**config.mk**
```make
export PLATFORM = ihp-sg13g2
export DESIGN_NAME = tick_sequencer
export DESIGN_NICKNAME = d
export VERILOG_FILES = /design/src/rtl/tick_seq_pkg.sv /design/src/rtl/tick_seq_chan.sv /design/src/rtl/tick_sequencer.sv
export SDC_FILE = /design/constraint.sdc
export NUM_CORES = 1
export LEC_CHECK = 0
export ABC_AREA = 1
export BUFFER_PORTS_ARGS = -buffer_cell sg13g2_buf_2
export CAP_MARGIN = 20
export CORE_MARGIN = 20
export CORE_UTILIZATION = 55
export CTS_CLUSTER_SIZE = 7
export DETAILED_ROUTE_END_ITERATION = 6
export PLACE_DENSITY = 0.85
export SLEW_MARGIN = 10
export SYNTH_ARGS = -nofsm -noshare
export SYNTH_HDL_FRONTEND = slang
export SYNTH_SLANG_ARGS = --single-unit
```
**constraint.sdc**
```tcl
create_clock -name clk -period 5.8 [get_ports clk]
set_input_delay 1.16 -clock clk [delete_from_list [all_inputs] [get_ports clk]]
set_output_delay 1.16 -clock clk [all_outputs]
set_load 0.01 [all_outputs]
```
**src/rtl/tick_seq_pkg.sv**
```systemverilog
// Shared types for the tick sequencer: channel state encoding and config field selects.
// Latency: none (declarations only).
// Backpressure: none.
package tick_seq_pkg;

    typedef enum logic [1:0] {
        IDLE  = 2'd0,
        DELAY = 2'd1,
        PULSE = 2'd2
    } chan_state_t;

    localparam logic SEL_DELAY = 1'b0;
    localparam logic SEL_WIDTH = 1'b1;

endpackage

```
**src/rtl/tick_seq_chan.sv**
```systemverilog
// One trigger channel: on start, waits `delay` cycles, then drives `out` high for `width` cycles.
// Latency: out rises on the start edge when delay is 0, otherwise `delay` edges later.
// Backpressure: none; a start in any state restarts the channel.
module tick_seq_chan
    import tick_seq_pkg::*;
#(
    parameter int DW = 27
) (
    input  logic          clk,
    input  logic          rst_n,
    input  logic          start,
    input  logic [DW-1:0] delay,
    input  logic [DW-1:0] width,
    output logic          out,
    output logic          active,
    output logic          restart_hit
);

    chan_state_t   state;
    logic [DW-1:0] cnt;
    logic [DW-1:0] act_width;

    // Lookahead of "not IDLE after this edge", so the top can register busy without an extra cycle.
    always_comb begin
        active = 1'b0;
        if (start) begin
            active = (width != '0);
        end else begin
            case (state)
                DELAY:   active = 1'b1;
                PULSE:   active = (cnt != '0);
                default: active = 1'b0;
            endcase
        end
    end

    assign restart_hit = start && (state != IDLE);

    always_ff @(posedge clk or negedge rst_n) begin
        if (!rst_n) begin
            state     <= IDLE;
            cnt       <= '0;
            act_width <= '0;
            out       <= 1'b0;
        end else if (start) begin
            act_width <= width;
            if (width == '0) begin
                state <= IDLE;
                cnt   <= '0;
                out   <= 1'b0;
            end else if (delay == '0) begin
                state <= PULSE;
                cnt   <= width - DW'(1);
                out   <= 1'b1;
            end else begin
                state <= DELAY;
                cnt   <= delay - DW'(1);
                out   <= 1'b0;
            end
        end else begin
            case (state)
                DELAY: begin
                    if (cnt == '0) begin
                        state <= PULSE;
                        cnt   <= act_width - DW'(1);
                        out   <= 1'b1;
                    end else begin
                        cnt <= cnt - DW'(1);
                    end
                end
                PULSE: begin
                    if (cnt == '0) begin
                        state <= IDLE;
                        out   <= 1'b0;
                    end else begin
                        cnt <= cnt - DW'(1);
                    end
                end
                default: begin
                    state <= IDLE;
                    out   <= 1'b0;
                end
            endcase
        end
    end

endmodule

```
**src/rtl/tick_sequencer.sv**
```systemverilog
// Multi-channel trigger scheduler: shadow config bank, per-channel delay/width pulse on each accepted tick.
// Latency: out/busy/overrun update on the edge that samples the tick; shadow writes apply to the next tick.
// Backpressure: none; ticks while enable is low are dropped, a tick on a running channel restarts it.
module tick_sequencer
    import tick_seq_pkg::*;
#(
    parameter int NCH = 4,
    parameter int DW  = 27,
    parameter int CW  = (NCH > 1) ? $clog2(NCH) : 1
) (
    input  logic           clk,
    input  logic           rst_n,
    input  logic           tick,
    input  logic           enable,
    input  logic           cfg_we,
    input  logic [CW-1:0]  cfg_ch,
    input  logic           cfg_sel,
    input  logic [DW-1:0]  cfg_data,
    output logic [NCH-1:0] out,
    output logic           busy,
    output logic           overrun
);

    logic [DW-1:0]  sh_delay [NCH];
    logic [DW-1:0]  sh_width [NCH];
    logic [NCH-1:0] active_v;
    logic [NCH-1:0] hit_v;
    logic           accept;

    assign accept = tick & enable;

    // Channel indices at or above NCH match no entry, so such writes fall away.
    always_ff @(posedge clk or negedge rst_n) begin
        if (!rst_n) begin
            for (int i = 0; i < NCH; i++) begin
                sh_delay[i] <= '0;
                sh_width[i] <= '0;
            end
        end else if (cfg_we) begin
            for (int i = 0; i < NCH; i++) begin
                if (cfg_ch == CW'(i)) begin
                    if (cfg_sel == SEL_WIDTH) sh_width[i] <= cfg_data;
                    else                      sh_delay[i] <= cfg_data;
                end
            end
        end
    end

    for (genvar g = 0; g < NCH; g++) begin : g_chan
        tick_seq_chan #(.DW(DW)) u_chan (
            .clk         (clk),
            .rst_n       (rst_n),
            .start       (accept),
            .delay       (sh_delay[g]),
            .width       (sh_width[g]),
            .out         (out[g]),
            .active      (active_v[g]),
            .restart_hit (hit_v[g])
        );
    end

    always_ff @(posedge clk or negedge rst_n) begin
        if (!rst_n) begin
            busy    <= 1'b0;
            overrun <= 1'b0;
        end else begin
            busy    <= |active_v;
            overrun <= |hit_v;
        end
    end

endmodule

```
-- Word-level counts from Yosys, hierarchy flattened
Cells that the tools add are included.
- register bits after elaboration: 446
- input port bits: 35
- output and inout bits: 6
- word-level logic and storage cells: 198
- add/subtract/negate cells: 16
- eq/ne operators: 23
- multiplexer cells: 80
- bitwise logic cells: 2
- reduce and logical (&&, ||, !) cells: 51
- operators by type and width (cell ; count):
    2-to-1 mux 27 bit ; 20
    subtractor 27 x 1 -> 27 bit (second input constant) ; 16
    zero test 27 bit ; 12
    case mux 27 bit (2 select lines) ; 4
    nonzero test 27 bit ; 8
    2-to-1 mux 2 bit ; 20
    2-to-1 mux 1 bit ; 24
    AND reduction 3 bit ; 8
    != test 3 x 2 -> 1 bit (second input constant) ; 7
    case mux 1 bit (2 select lines) ; 8
    case mux 2 bit (2 select lines) ; 4
    AND reduction 2 bit ; 8
    == test 2 bit (second input constant) ; 6
    nonzero test 3 bit ; 4
    == test 2 x 1 -> 1 bit (second input constant) ; 5
    != test 3 bit (second input constant) ; 3
    nonzero test 2 bit ; 4
    OR reduction 4 bit ; 2
    != test 3 x 1 -> 1 bit (second input constant) ; 2
    logical AND 1 bit ; 4
    zero test 2 bit ; 1
    AND 1 bit ; 1
    NOT 1 bit ; 1

-- Depth between registers and ports, before layout
Gate-level depths: netlist (run 1).
- depth in word-level cells: 4
- gate-level depth with buffers: 25
- mapped depth without buffers: 22

-- Hierarchy
A second synthesis (run 1) with hierarchy kept.
- cell total of the unflattened synthesis: 3433
- area, all modules: 47612.3 µm²
- by module, submodules not included (module ; times used ; cells an instance ; area an instance (µm²)):
    tick_seq_chan at g_chan[0].u_chan ... ; 3 ; 615 ; 7576.2
    tick_sequencer ; 1 ; 990 ; 17195.1
    tick_seq_chan at g_chan[3].u_chan ; 1 ; 598 ; 7688.7

-- Worst setup path after synthesis (run 1)
Ideal clock, no wire load.
- path type: register -> register
- start: reg g_chan[3].u_chan.cnt[0]
- end: reg g_chan[3].u_chan.cnt[13]
- library setup time: 0.127 ns
- data arrival time: 2.122 ns
- setup slack: 3.551 ns
- cell stages (with the launch flop): 24
- clock period less this slack: 2.249 ns
- path through: dfrbpq_1 buf_8 nor3_2 nand2_2 nor2_2 nand2_2 nor2_2 nand2_2 nor2_2 nand3_1 buf_4 nor3_2 nand4_1 buf_4 nor3_2 nand3_1 nand2_2 nand3_1 buf_4 inv_8 buf_16 buf_16 nand2_2 o21ai_1
- word-level cells in the longest chain between the ends: 4
- RTL lines (element ; RTL line ; source):
    from (decl) ; tick_seq_chan.sv:20 ; logic [DW-1:0] cnt;
    from (signal assigned) ; tick_seq_chan.sv:53 ; cnt <= width - DW'(1);
    from (signal assigned) ; tick_seq_chan.sv:57 ; cnt <= delay - DW'(1);
    from (signal assigned) ; tick_seq_chan.sv:65 ; cnt <= act_width - DW'(1);
    subtractor 27 x 1 -> 27 bit / zero test 27 bit (equally long branches) ; -- ;
    2-to-1 mux 27 bit, on equally long branches ; tick_seq_chan.sv:72, tick_seq_chan.sv:63 ;
    case mux 27 bit (2 select lines) ; tick_seq_chan.sv:61 ; case (state)
    2-to-1 mux 27 bit ; tick_seq_chan.sv:45 ; end else if (start) begin
Several ways; a longest one is shown, not always the timed one. The select of a mux whose other input is x is not followed.
A chain may end at the register's enable or synchronous reset.

-- Worst setup path in the final report (run 1)
- start: reg g_chan[1].u_chan.cnt[0]
- end: reg g_chan[1].u_chan.cnt[2]
- word-level cells in the longest chain between the ends: 4
- RTL lines (element ; RTL line):
    from (decl) ; tick_seq_chan.sv:20
    from (signal assigned) ; tick_seq_chan.sv:53
    from (signal assigned) ; tick_seq_chan.sv:57
    from (signal assigned) ; tick_seq_chan.sv:65
    subtractor 27 x 1 -> 27 bit / zero test 27 bit (equally long branches) ; --
    2-to-1 mux 27 bit, on equally long branches ; tick_seq_chan.sv:72, tick_seq_chan.sv:63
    case mux 27 bit (2 select lines) ; tick_seq_chan.sv:61
    2-to-1 mux 27 bit ; tick_seq_chan.sv:45
Several ways; a longest one is shown, not always the timed one. The select of a mux whose other input is x is not followed.

==> reports/results.txt, run 1 <==
run status -> finished, violations left
failing checks -> fanout limit
type of the worst setup path -> flop to flop
IO Port Bufs -> 40
RSZ-0062 raised after global routing -> false
count of different cell masters after synthesis -> 35
slowest CP cell -> dfrbpq_1
Min-Delay Endpoint -> sh_delay[24]
Die X -> 329.4 um
cell taking the most area after synthesis -> dfrbpq_1
r2r setup slk -> 2.54 ns
cts repair resizes -> 0
syn avg cell area -> 13.79 um2
Final Skew -> 0.008509 ns
worst slew pin tran -> 0.5799 ns
Reg area -> 0.02165 mm2
Peak Freq -> 306.9 MHz
share of cells above drive strength 1 -> 0.05307
initial core utilization -> 0.5624
arrival time at the worst endpoint -> 3.44 ns
reg2reg path depth -> 26
max_cap viols -> 0
Metal3 WL -> 39,260 um
Num CTS Buffers -> 81
start point of the worst hold path -> sh_delay[24]
crit path from -> g_chan[1].u_chan.cnt[0]
Buffers & Inverters on Critical Path -> 5
synth top area cells -> dfrbpq_1 47%, nand2_1 10%, o21ai_1 7.8%, a21oi_1 6.1%, nor2_1 4.7%
Clk Latency, worst-skew pair -> 0.31 ns
Routed Metal4 length -> 6468 um
final hold violation count -> 0
CP delay by family, top -> simple AND/OR/NAND/NOR gates
CORE AREA -> 0.08192 mm2
Nets -> 3,540
Net Sw Power -> 2.585 mW
clock power share -> 0.285
Yosys top cell area share -> 0.4700
Setup Buffers After CTS -> 0
syn_nets -> 3,375
Synth top cells by count -> 651 x nand2_1, 442 x dfrbpq_1, 395 x o21ai_1, 389 x inv_1, 309 x a21oi_1
Simple-Gate Fraction of Synth Area -> 0.2485
drt wl/cell -> 26.33 um
initial antenna violation count -> 0
Metal2 WL -> 46,500 um
gr ovfl total -> 0
CTS root buffer -> buf_16
num ports -> 41
vias in the first global route -> 21,450
final core occ -> 0.6105
Hold Buf Count CTS -> 0
post-DR vias/cell -> 6.557
Largest stage delay, worst path -> 0.21 ns
worst min path class -> flop to flop
Worst Path Max Fanout -> 8
Clock Sinks -> 442
Synth Instances -> 3,340
# H-tree levels -> 4
Routed WL -> 92,300 um
register bit total from synthesis -> 442
Min-Delay Path Depth -> 2
Syn. warnings -> 1
Multi-input gate area -> 0.02027 mm2
main combinational cell family by area after synthesis -> simple AND/OR/NAND/NOR gates
Seq/Total Area, Yosys -> 0.4700
Total Routing Usage GR -> 0.1096
antenna viol nets, final -> 0
fin crit period -> 3.259 ns
total power density per cell area -> 211.9 mW/mm2
reg2reg end -> g_chan[1].u_chan.cnt[2]
max_slew headroom -> 0.7687
Crit. End Element -> flop
Post-Syn Area -> 0.04607 mm2
hpwl dp -> 69,130 um
DIE AREA -> 0.1085 mm2
Most used DFF post-synth -> dfrbpq_1
first-pass GRT wire length -> 143,200 um
sw frac -> 0.2439
Fillers -> 4,095
count leader, synth -> nand2_1
FP Rows -> 75
largest net degree at the start of global routing -> 17
die height -> 329.4 um
Worst Path Required -> 5.98 ns
CTS tree -> done
Power Internal -> 8.011 mW
worst r2r src -> g_chan[1].u_chan.cnt[0]
Slew Limit Fails -> 0
Max VDD drop -> 6003 uV
Antenna Cells -> 0
post-synthesis mux area share -> 0.007089
fin crit share -> 0.5618
part of the power in combinational logic -> 0.181
Post-Route Setup TNS -> 0 ns
Compound-Gate Fraction of Synth Area -> 0.1556
drt pass-1 iters -> 5
n_taps -> 0
sequential power share -> 0.534
Worst-path clk slew -> 0.02 ns
crit path launch type -> flop
Final Wtd Congestion -> 0.5187
vias -> 22,981
DRT iter0 DRCs -> 1,652
setup violators final -> 0
drt drc -> 0
max-fanout violation count -> 1
CTS max path bufs -> 3
area growth from synthesis to layout -> 8.546%
P_leak -> 2326 nW
XOR/XNOR Fraction of Synth Area -> 0.02867
[state kept, by name (all words and copies together) (netlist names)]
register / cells
g_chan.u_chan.act_width: 108
g_chan.u_chan.cnt: 108
sh_delay: 108
sh_width: 108
g_chan.u_chan.state: 7
busy: 1
g_chan.u_chan.out: 1
overrun: 1
[power groups by stage]
stage	registers, mW	clock network, mW	logic, mW
floorplan	5.49	0	1.61
global placement	5.65	0	1.80
detailed placement	5.67	0	1.86
CTS	5.65	3.01	1.89
global route	5.73	3.13	2.16
finish	5.66	3.02	1.91
[metal layers]
metal	vias up	track usage	share of wire
Metal1	11507	-	-
Metal2	10525	0.2771	0.50
Metal3	931	0.1672	0.43
Metal4	18	0.005655	0.070
Metal5	-	0	0.00077
[worst max-delay path by stage]
stage	endpoint	slack, ns	cells past startpoint
2_1_floorplan	g_chan[3].u_chan.cnt[13]	3.55	23
3_3_place_gp	g_chan[0].u_chan.cnt[0]	2.67	22
3_5_place_dp	g_chan[1].u_chan.cnt[2]	2.60	26
4_1_cts	g_chan[0].u_chan.cnt[1]	2.56	22
5_1_grt	g_chan[1].u_chan.cnt[2]	2.20	26
6_report	g_chan[1].u_chan.cnt[2]	2.54	26
[per-stage QoR]
stage / cells / instance area, um2 / total power [mW] / worst slack, ns / hold WS, ns
3_3_place_gp: 3422 / 46280 / 7.455 / 2.672 / 0.2777
6_report: 3505 / 50010 / 10.60 / 2.541 / 0.2912
4_1_cts: 3505 / 50010 / 10.56 / 2.563 / 0.2886
2_1_floorplan: 3340 / 46070 / 7.104 / 3.551 / 0.2679
3_5_place_dp: 3422 / 46280 / 7.532 / 2.599 / 0.2809
5_1_grt: 3505 / 50010 / 11.01 / 2.198 / 0.2959
[area by class of cell]
cell class | count | share of cell area
sequential | 442 | 0.4330
multi-input combinational | 2294 | 0.4053
clock buffer | 82 | 0.07438
timing repair buffer | 291 | 0.04368
inverter | 395 | 0.04357
clock inverter | 1 | 0.0001088
[cell families (layout without fill, tap and decap cells)]
family	count (synthesis)	after routing
AND/OR/NAND/NOR	1411	1411
AO/OA/AOI/OAI	774	774
buffers and inverters	604	769
flip-flops	442	442
XOR/XNOR	91	91
multiplexers	18	18
[tightest hold or removal path, stage by stage (launching register included)]
cell,delay [ns]
dfrbpq_1,0.18
nand2_1,0.04
o21ai_1,0.04
[cell usage in the layout, fill, tap and decap left out, types with 58 or more instances in the layout]
| master | instances |
|---|---|
| nor2_1 | 299 |
| a22oi_1 | 58 |
| dfrbpq_1 | 442 |
| inv_1 | 390 |
| buf_1 | 251 |
| nand2_1 | 651 |
| a21oi_1 | 309 |
| buf_16 | 82 |
| o21ai_1 | 395 |
| nor2b_1 | 63 |
| xnor2_1 | 74 |
| nand3_1 | 132 |
(Power assumes the default switching activity.)
==> inputs of run 2 (changes only) <==
--- a/config.mk
+++ b/config.mk
@@ -12,7 +12,7 @@
 export CORE_UTILIZATION = 55
 export CTS_CLUSTER_SIZE = 7
 export DETAILED_ROUTE_END_ITERATION = 6
-export PLACE_DENSITY = 0.85
+export PLACE_DENSITY = 0.88
 export SLEW_MARGIN = 10
 export SYNTH_ARGS = -nofsm -noshare
 export SYNTH_HDL_FRONTEND = slang
==> constraint.sdc (replaced) <==
create_clock -name clk -period 2.9 [get_ports clk]
set_input_delay 0.58 -clock clk [delete_from_list [all_inputs] [get_ports clk]]
set_output_delay 0.58 -clock clk [all_outputs]
set_load 0.01 [all_outputs]
==> reports/results.txt, run 2 (synthesis results as in run 1) <==
FP Rows -> 75 (unchanged)
antenna viol nets, final -> 0 (unchanged)
total power density per cell area -> 423.0 mW/mm2 (was 211.9 mW/mm2)
share of cells above drive strength 1 -> 0.06038 (was 0.05307)
DP Worst Slack -> 0.2234 ns (was 2.599 ns)
CTS tree -> done (unchanged)
Min-Delay Path Depth -> 2 (unchanged)
max_cap viols -> 0 (unchanged)
# H-tree levels -> 4 (unchanged)
Antenna Cells -> 0 (unchanged)
n_taps -> 0 (unchanged)
Routed WL -> 96,000 um (was 92,300 um)
fin crit period -> 2.661 ns (was 3.259 ns)
die height -> 329.4 um (unchanged)
CORE AREA -> 0.08192 mm2 (unchanged)
Clk Latency, worst-skew pair -> 0.31 ns (about the same)
reg2reg end -> g_chan[1].u_chan.cnt[6] (was g_chan[1].u_chan.cnt[2])
vias in the first global route -> 22,135 (was 21,450)
Hold Buf Count CTS -> 0 (unchanged)
Worst Path Required -> 3.07 ns (was 5.98 ns)
most frequent cells in the layout -> 651 x nand2_1, 442 x dfrbpq_1, 395 x o21ai_1, 390 x inv_1, 309 x a21oi_1 (unchanged)
IO Port Bufs -> 40 (unchanged)
DIE AREA -> 0.1085 mm2 (unchanged)
initial antenna violation count -> 0 (unchanged)
area growth from synthesis to layout -> 9.420% (was 8.546%)
Final Wtd Congestion -> 0.5205 (was 0.5187)
crit path launch type -> flop (unchanged)
max_slew headroom -> 0.7510 (was 0.7687)
Max VDD drop -> 7216 uV (was 6003 uV)
Slew Limit Fails -> 0 (unchanged)
reg2reg path depth -> 23 (was 26)
max-fanout violation count -> 1 (unchanged)
CTS max path bufs -> 3 (unchanged)
Worst Path Max Fanout -> 8 (unchanged)
Crit. End Element -> flop (unchanged)
Total Routing Usage GR -> 0.1141 (was 0.1096)
Worst-path clk slew -> 0.02 ns (about the same)
largest net degree at the start of global routing -> 17 (unchanged)
setup violators final -> 0 (unchanged)
commonest non-fill, non-tap cell in the layout -> nand2_1 (unchanged)
Peak Freq -> 375.7 MHz (was 306.9 MHz)
DRT iter0 DRCs -> 1,776 (was 1,652)
drt drc -> 0 (unchanged)
Nets -> 3,579 (was 3,540)
worst r2r src -> g_chan[1].u_chan.cnt[0] (unchanged)
Power, Total -> 21.33 mW (was 10.60 mW)
arrival time at the worst endpoint -> 2.84 ns (was 3.44 ns)
final setup margin -> 0.2386 ns (was 2.541 ns)
start point of the worst hold path -> sh_width[87] (was sh_delay[24])
worst slew pin tran -> 0.6243 ns (was 0.5799 ns)
vias -> 23,759 (was 22,981)
run status -> finished, violations left (unchanged)
first-pass GRT wire length -> 149,100 um (was 143,200 um)
failing checks -> fanout limit (unchanged)
drt pass-1 iters -> 5 (unchanged)
P_leak -> 2319 nW (was 2326 nW)
initial core utilization -> 0.5624 (unchanged)
final hold violation count -> 0 (unchanged)
worst min path class -> flop to flop (unchanged)
r2r setup slk -> 0.24 ns (was 2.54 ns)
Die X -> 329.4 um (unchanged)
num ports -> 41 (unchanged)
Final Skew -> 0.007686 ns (was 0.008509 ns)
type of the worst setup path -> flop to flop (unchanged)
fin crit share -> 0.9177 (was 0.5618)
gr ovfl total -> 0 (unchanged)
post-DR vias/cell -> 6.704 (was 6.557)
Num CTS Buffers -> 81 (unchanged)
Layout Cells excl Fill -> 3,544 (was 3,505)
Clock Sinks -> 442 (unchanged)
drt wl/cell -> 27.09 um (was 26.33 um)
Min-Delay Endpoint -> sh_width[87] (was sh_delay[24])
Worst Hold Margin -> 0.2924 ns (was 0.2912 ns)
CTS root buffer -> buf_16 (unchanged)
Inst Count DP -> 3,458 (was 3,422)
hpwl dp -> 70,160 um (was 69,130 um)
==> run 2: cell types whose count changed in the layout (fill, tap and decap cells not counted), sizes merged <==
| cell | before | now |
|---|---|---|
| buf | 373 | 412 |
==> run 2: metrics by stage <==
step	setup TNS, ns	cell area [um2]	util
5_1_grt	-0.01083	50410	0.6154
3_5_place_dp	0	46630	0.5693
6_report	0	50410	0.6154
4_1_cts	0	50360	0.6147
3_3_place_gp	0	46630	0.5693
2_1_floorplan	0	46070	-
==> run 2: cell type report <==
cell class | instances | area, um2
inverters | 395 | 2179
multi-input cells | 2294 | 20280
clock buffers | 82 | 3720
flip-flops and latches | 442 | 21650
repair buffers | 330 | 2573
clock inverters | 1 | 5.443
fillers | 4026 | 31510
==> run 2: power breakdown <==
| part | internal (mW) | switching [mW] |
|---|---|---|
| combinational | 1.55 | 2.40 |
| clock | 4.10 | 1.93 |
| sequential | 10.4 | 0.917 |
==> run 2: worst max-delay path, stage by stage, from the launching register on <==
cell      delay, ns
dfrbpq_1       0.20
nor2_2         0.09
nand2_2        0.06
nor2_1         0.11
nand2_2        0.09
nor2_2         0.09
nand2_2        0.11
nor3_2         0.13
nand3b_1       0.19
nor2_2         0.11
nand2_2        0.08
nor2_2         0.11
nand2_2        0.13
nor2_2         0.09
nand2_1        0.10
nor2b_2        0.10
nand2_1        0.09
nand2_1        0.08
nand2_2        0.08
nor2_2         0.09
buf_8          0.10
buf_1          0.15
nor2b_1        0.07
a22oi_1        0.09
==> run 2: worst max path at each step <==
| stage | endpoint | startpoint | cells past startpoint | slack, ns |
|---|---|---|---|---|
| 2_1_floorplan | g_chan[3].u_chan.cnt[13] | g_chan[3].u_chan.cnt[0] | 23 | 0.65 |
| 3_3_place_gp | g_chan[0].u_chan.cnt[2] | g_chan[0].u_chan.cnt[1] | 21 | 0.35 |
| 3_5_place_dp | g_chan[0].u_chan.cnt[0] | g_chan[0].u_chan.cnt[1] | 21 | 0.22 |
| 4_1_cts | g_chan[0].u_chan.cnt[2] | g_chan[0].u_chan.cnt[1] | 21 | 0.21 |
| 5_1_grt | g_chan[2].u_chan.cnt[9] | g_chan[2].u_chan.cnt[0] | 20 | -0.006 |
| 6_report | g_chan[1].u_chan.cnt[6] | g_chan[1].u_chan.cnt[0] | 23 | 0.24 |
==> run 2: timing repair <==
action | 4_1_cts | 5_1_grt
setup buffers | 0 | 3
setup endpoints to repair | 0 | 51
gates resized for setup | 0 | 3
==> run 2: per-layer routing <==
layer,wire (um),vias to the layer above,global-route usage
Metal5,278,-,0
Metal3,40260,1201,0.1725
Metal1,-,11595,-
Metal2,47290,10922,0.2885
Metal4,8163,41,0.007776
==> inputs of run 3 (changes only) <==
--- a/config.mk
+++ b/config.mk
@@ -13,6 +13,7 @@
 export CTS_CLUSTER_SIZE = 7
 export DETAILED_ROUTE_END_ITERATION = 6
 export PLACE_DENSITY = 0.88
+export RECOVER_POWER = 50
 export SLEW_MARGIN = 10
 export SYNTH_ARGS = -nofsm -noshare
 export SYNTH_HDL_FRONTEND = slang
==> reports/results.txt, run 3 (synthesis results as in run 1) <==
Largest stage delay, worst path -> 0.20 ns (about the same)
gr ovfl total -> 0 (unchanged)
Metal4 usage in global routing -> 0.007776 (unchanged)
commonest non-fill, non-tap cell in the layout -> nand2_1 (unchanged)
n_taps -> 0 (unchanged)
worst slew pin tran -> 0.6267 ns (was 0.6243 ns)
vias -> 23,704 (was 23,759)
crit path launch type -> flop (unchanged)
final core occ -> 0.6147 (was 0.6154)
Worst Hold Margin -> 0.2891 ns (was 0.2924 ns)
num ports -> 41 (unchanged)
max_cap viols -> 0 (unchanged)
crit path from -> g_chan[1].u_chan.cnt[0] (unchanged)
CP Cell Sequence -> nor2_2 -> nand2_2 -> nor2_1 -> nand2_2 -> nor2_2 -> nand2_2 -> nor3_2 -> nand3b_1 -> nor2_2 -> nand2_2 -> nor2_2 -> nand2_2 -> nor2_2 -> nand2_1 -> nor2b_2 -> nand2_1 -> nand2_1 -> nand2_2 -> nor2_2 -> buf_8 -> buf_1 -> nor2b_1 -> a22oi_1 (unchanged)
arrival time at the worst endpoint -> 2.83 ns (was 2.84 ns)
total power density per cell area -> 423.3 mW/mm2 (was 423.0 mW/mm2)
Inst Count DP -> 3,458 (unchanged)
CTS max path bufs -> 3 (unchanged)
Slew Limit Fails -> 0 (unchanged)
drt wl/cell -> 27.08 um (was 27.09 um)
Antenna Cells -> 0 (unchanged)
initial core utilization -> 0.5624 (unchanged)
post-DR vias/cell -> 6.688 (was 6.704)
max-fanout violation count -> 1 (unchanged)
Post-Route Setup TNS -> 0 ns (unchanged)
# H-tree levels -> 4 (unchanged)
slowest CP cell -> dfrbpq_1 (unchanged)
Routed WL -> 95,980 um (was 96,000 um)
first-pass GRT wire length -> 149,100 um (unchanged)
drt pass-1 iters -> 5 (unchanged)
reg2reg path depth -> 23 (unchanged)
Worst-path clk slew -> 0.02 ns (about the same)
Clock Sinks -> 442 (unchanged)
Metal2 GRT Util -> 0.2885 (unchanged)
hpwl dp -> 70,160 um (unchanged)
busiest grt layer -> Metal2 (unchanged)
worst min path class -> flop to flop (unchanged)
reg2reg end -> g_chan[1].u_chan.cnt[6] (unchanged)
Fillers -> 4,038 (was 4,026)
Final Skew -> 0.007736 ns (was 0.007686 ns)
Num CTS Buffers -> 81 (unchanged)
P_leak -> 2319 nW (about the same)
share of cells above drive strength 1 -> 0.05672 (was 0.06038)
Nets -> 3,579 (unchanged)
Final Wtd Congestion -> 0.5205 (unchanged)
antenna viol nets, final -> 0 (unchanged)
IO Port Bufs -> 40 (unchanged)
final hold violation count -> 0 (unchanged)
CTS root buffer -> buf_16 (unchanged)
Max VDD drop -> 7214 uV (was 7216 uV)
Hold Buf Count CTS -> 0 (unchanged)
Worst Path Max Fanout -> 8 (unchanged)
Die X -> 329.4 um (unchanged)
Layout Cells excl Fill -> 3,544 (unchanged)
Worst Path Required -> 3.07 ns (about the same)
fin crit period -> 2.655 ns (was 2.661 ns)
CORE AREA -> 0.08192 mm2 (unchanged)
Clk Latency, worst-skew pair -> 0.31 ns (about the same)
DRT iter0 DRCs -> 1,713 (was 1,776)
Crit. End Element -> flop (unchanged)
setup violators final -> 0 (unchanged)
fin crit share -> 0.9156 (was 0.9177)
failing checks -> fanout limit (unchanged)
type of the worst setup path -> flop to flop (unchanged)
Metal3 Usage GRT -> 0.1725 (unchanged)
worst r2r src -> g_chan[1].u_chan.cnt[0] (unchanged)
drt drc -> 0 (unchanged)
largest net degree at the start of global routing -> 17 (unchanged)
Peak Freq -> 376.6 MHz (was 375.7 MHz)
Setup crit end -> g_chan[1].u_chan.cnt[6] (unchanged)
CTS tree -> done (unchanged)
DIE AREA -> 0.1085 mm2 (unchanged)
run status -> finished, violations left (unchanged)
die height -> 329.4 um (unchanged)
FP Rows -> 75 (unchanged)
vias in the first global route -> 22,135 (unchanged)
Total Routing Usage GR -> 0.1141 (unchanged)
r2r setup slk -> 0.24 ns (about the same)
area growth from synthesis to layout -> 9.294% (was 9.420%)
max_slew headroom -> 0.7501 (was 0.7510)
initial antenna violation count -> 0 (unchanged)
most frequent cells in the layout -> 651 x nand2_1, 442 x dfrbpq_1, 395 x o21ai_1, 390 x inv_1, 309 x a21oi_1 (unchanged)
-- run 3: cell types whose count changed in the layout (fill, tap and decap cells not counted) --
cell,delta
buf_4,-1
buf_8,-2
buf_1,+13
buf_2,-10
-- run 3: layout make-up --
type	count	area, um2	share of cell area
flip-flops and latches	442	21650	0.4300
multi-input cells	2294	20280	0.4028
clock buffers	82	3720	0.07387
repair buffers	330	2515	0.04994
inverters	395	2179	0.04328
clock inverters	1	5.443	0.0001081
-- run 3: how the worst min path moves through the flow --
stage,startpoint,end,cells after the start
global route,sh_width[87],sh_width[87],2
detailed placement,sh_delay[92],sh_delay[92],2
CTS,sh_width[87],sh_width[87],2
finish,sh_width[87],sh_width[87],2
floorplan,g_chan[0].u_chan.act_width[10],g_chan[0].u_chan.act_width[10],2
global placement,sh_delay[92],sh_delay[92],2
-- run 3: routing by layer --
metal | up-vias | routed length, um
Metal5 | - | 213
Metal4 | 29 | 8475
Metal3 | 1209 | 40240
Metal2 | 10873 | 47050
Metal1 | 11593 | -
-- run 3: power breakdown --
part | switching [mW] | total [mW] | internal [mW]
sequential | 0.916 | 11.3 | 10.4
combinational | 2.40 | 3.94 | 1.54
clock | 1.93 | 6.04 | 4.10
-- run 3: what timing repair did --
action,in CTS,in global routing
resized for setup,0,3
setup endpoints to repair,0,51
setup buffers,0,3
-- run 3: through the flow --
step	instance area (um2)	setup WS [ns]	power [mW]
6_report	50350	0.2448	21.31
5_1_grt	50350	-0.005854	22.13
4_1_cts	50360	0.2053	21.21
3_5_place_dp	46630	0.2234	15.12
3_3_place_gp	46630	0.3483	14.95
2_1_floorplan	46070	0.6513	14.21
-- run 3: worst max-delay path: cells and delay by family (launching register included) --
family	cells	cell delay (ns)
flops	1	0.20
buf+inv	2	0.24
simple gates	20	2.00
compound gates	1	0.09
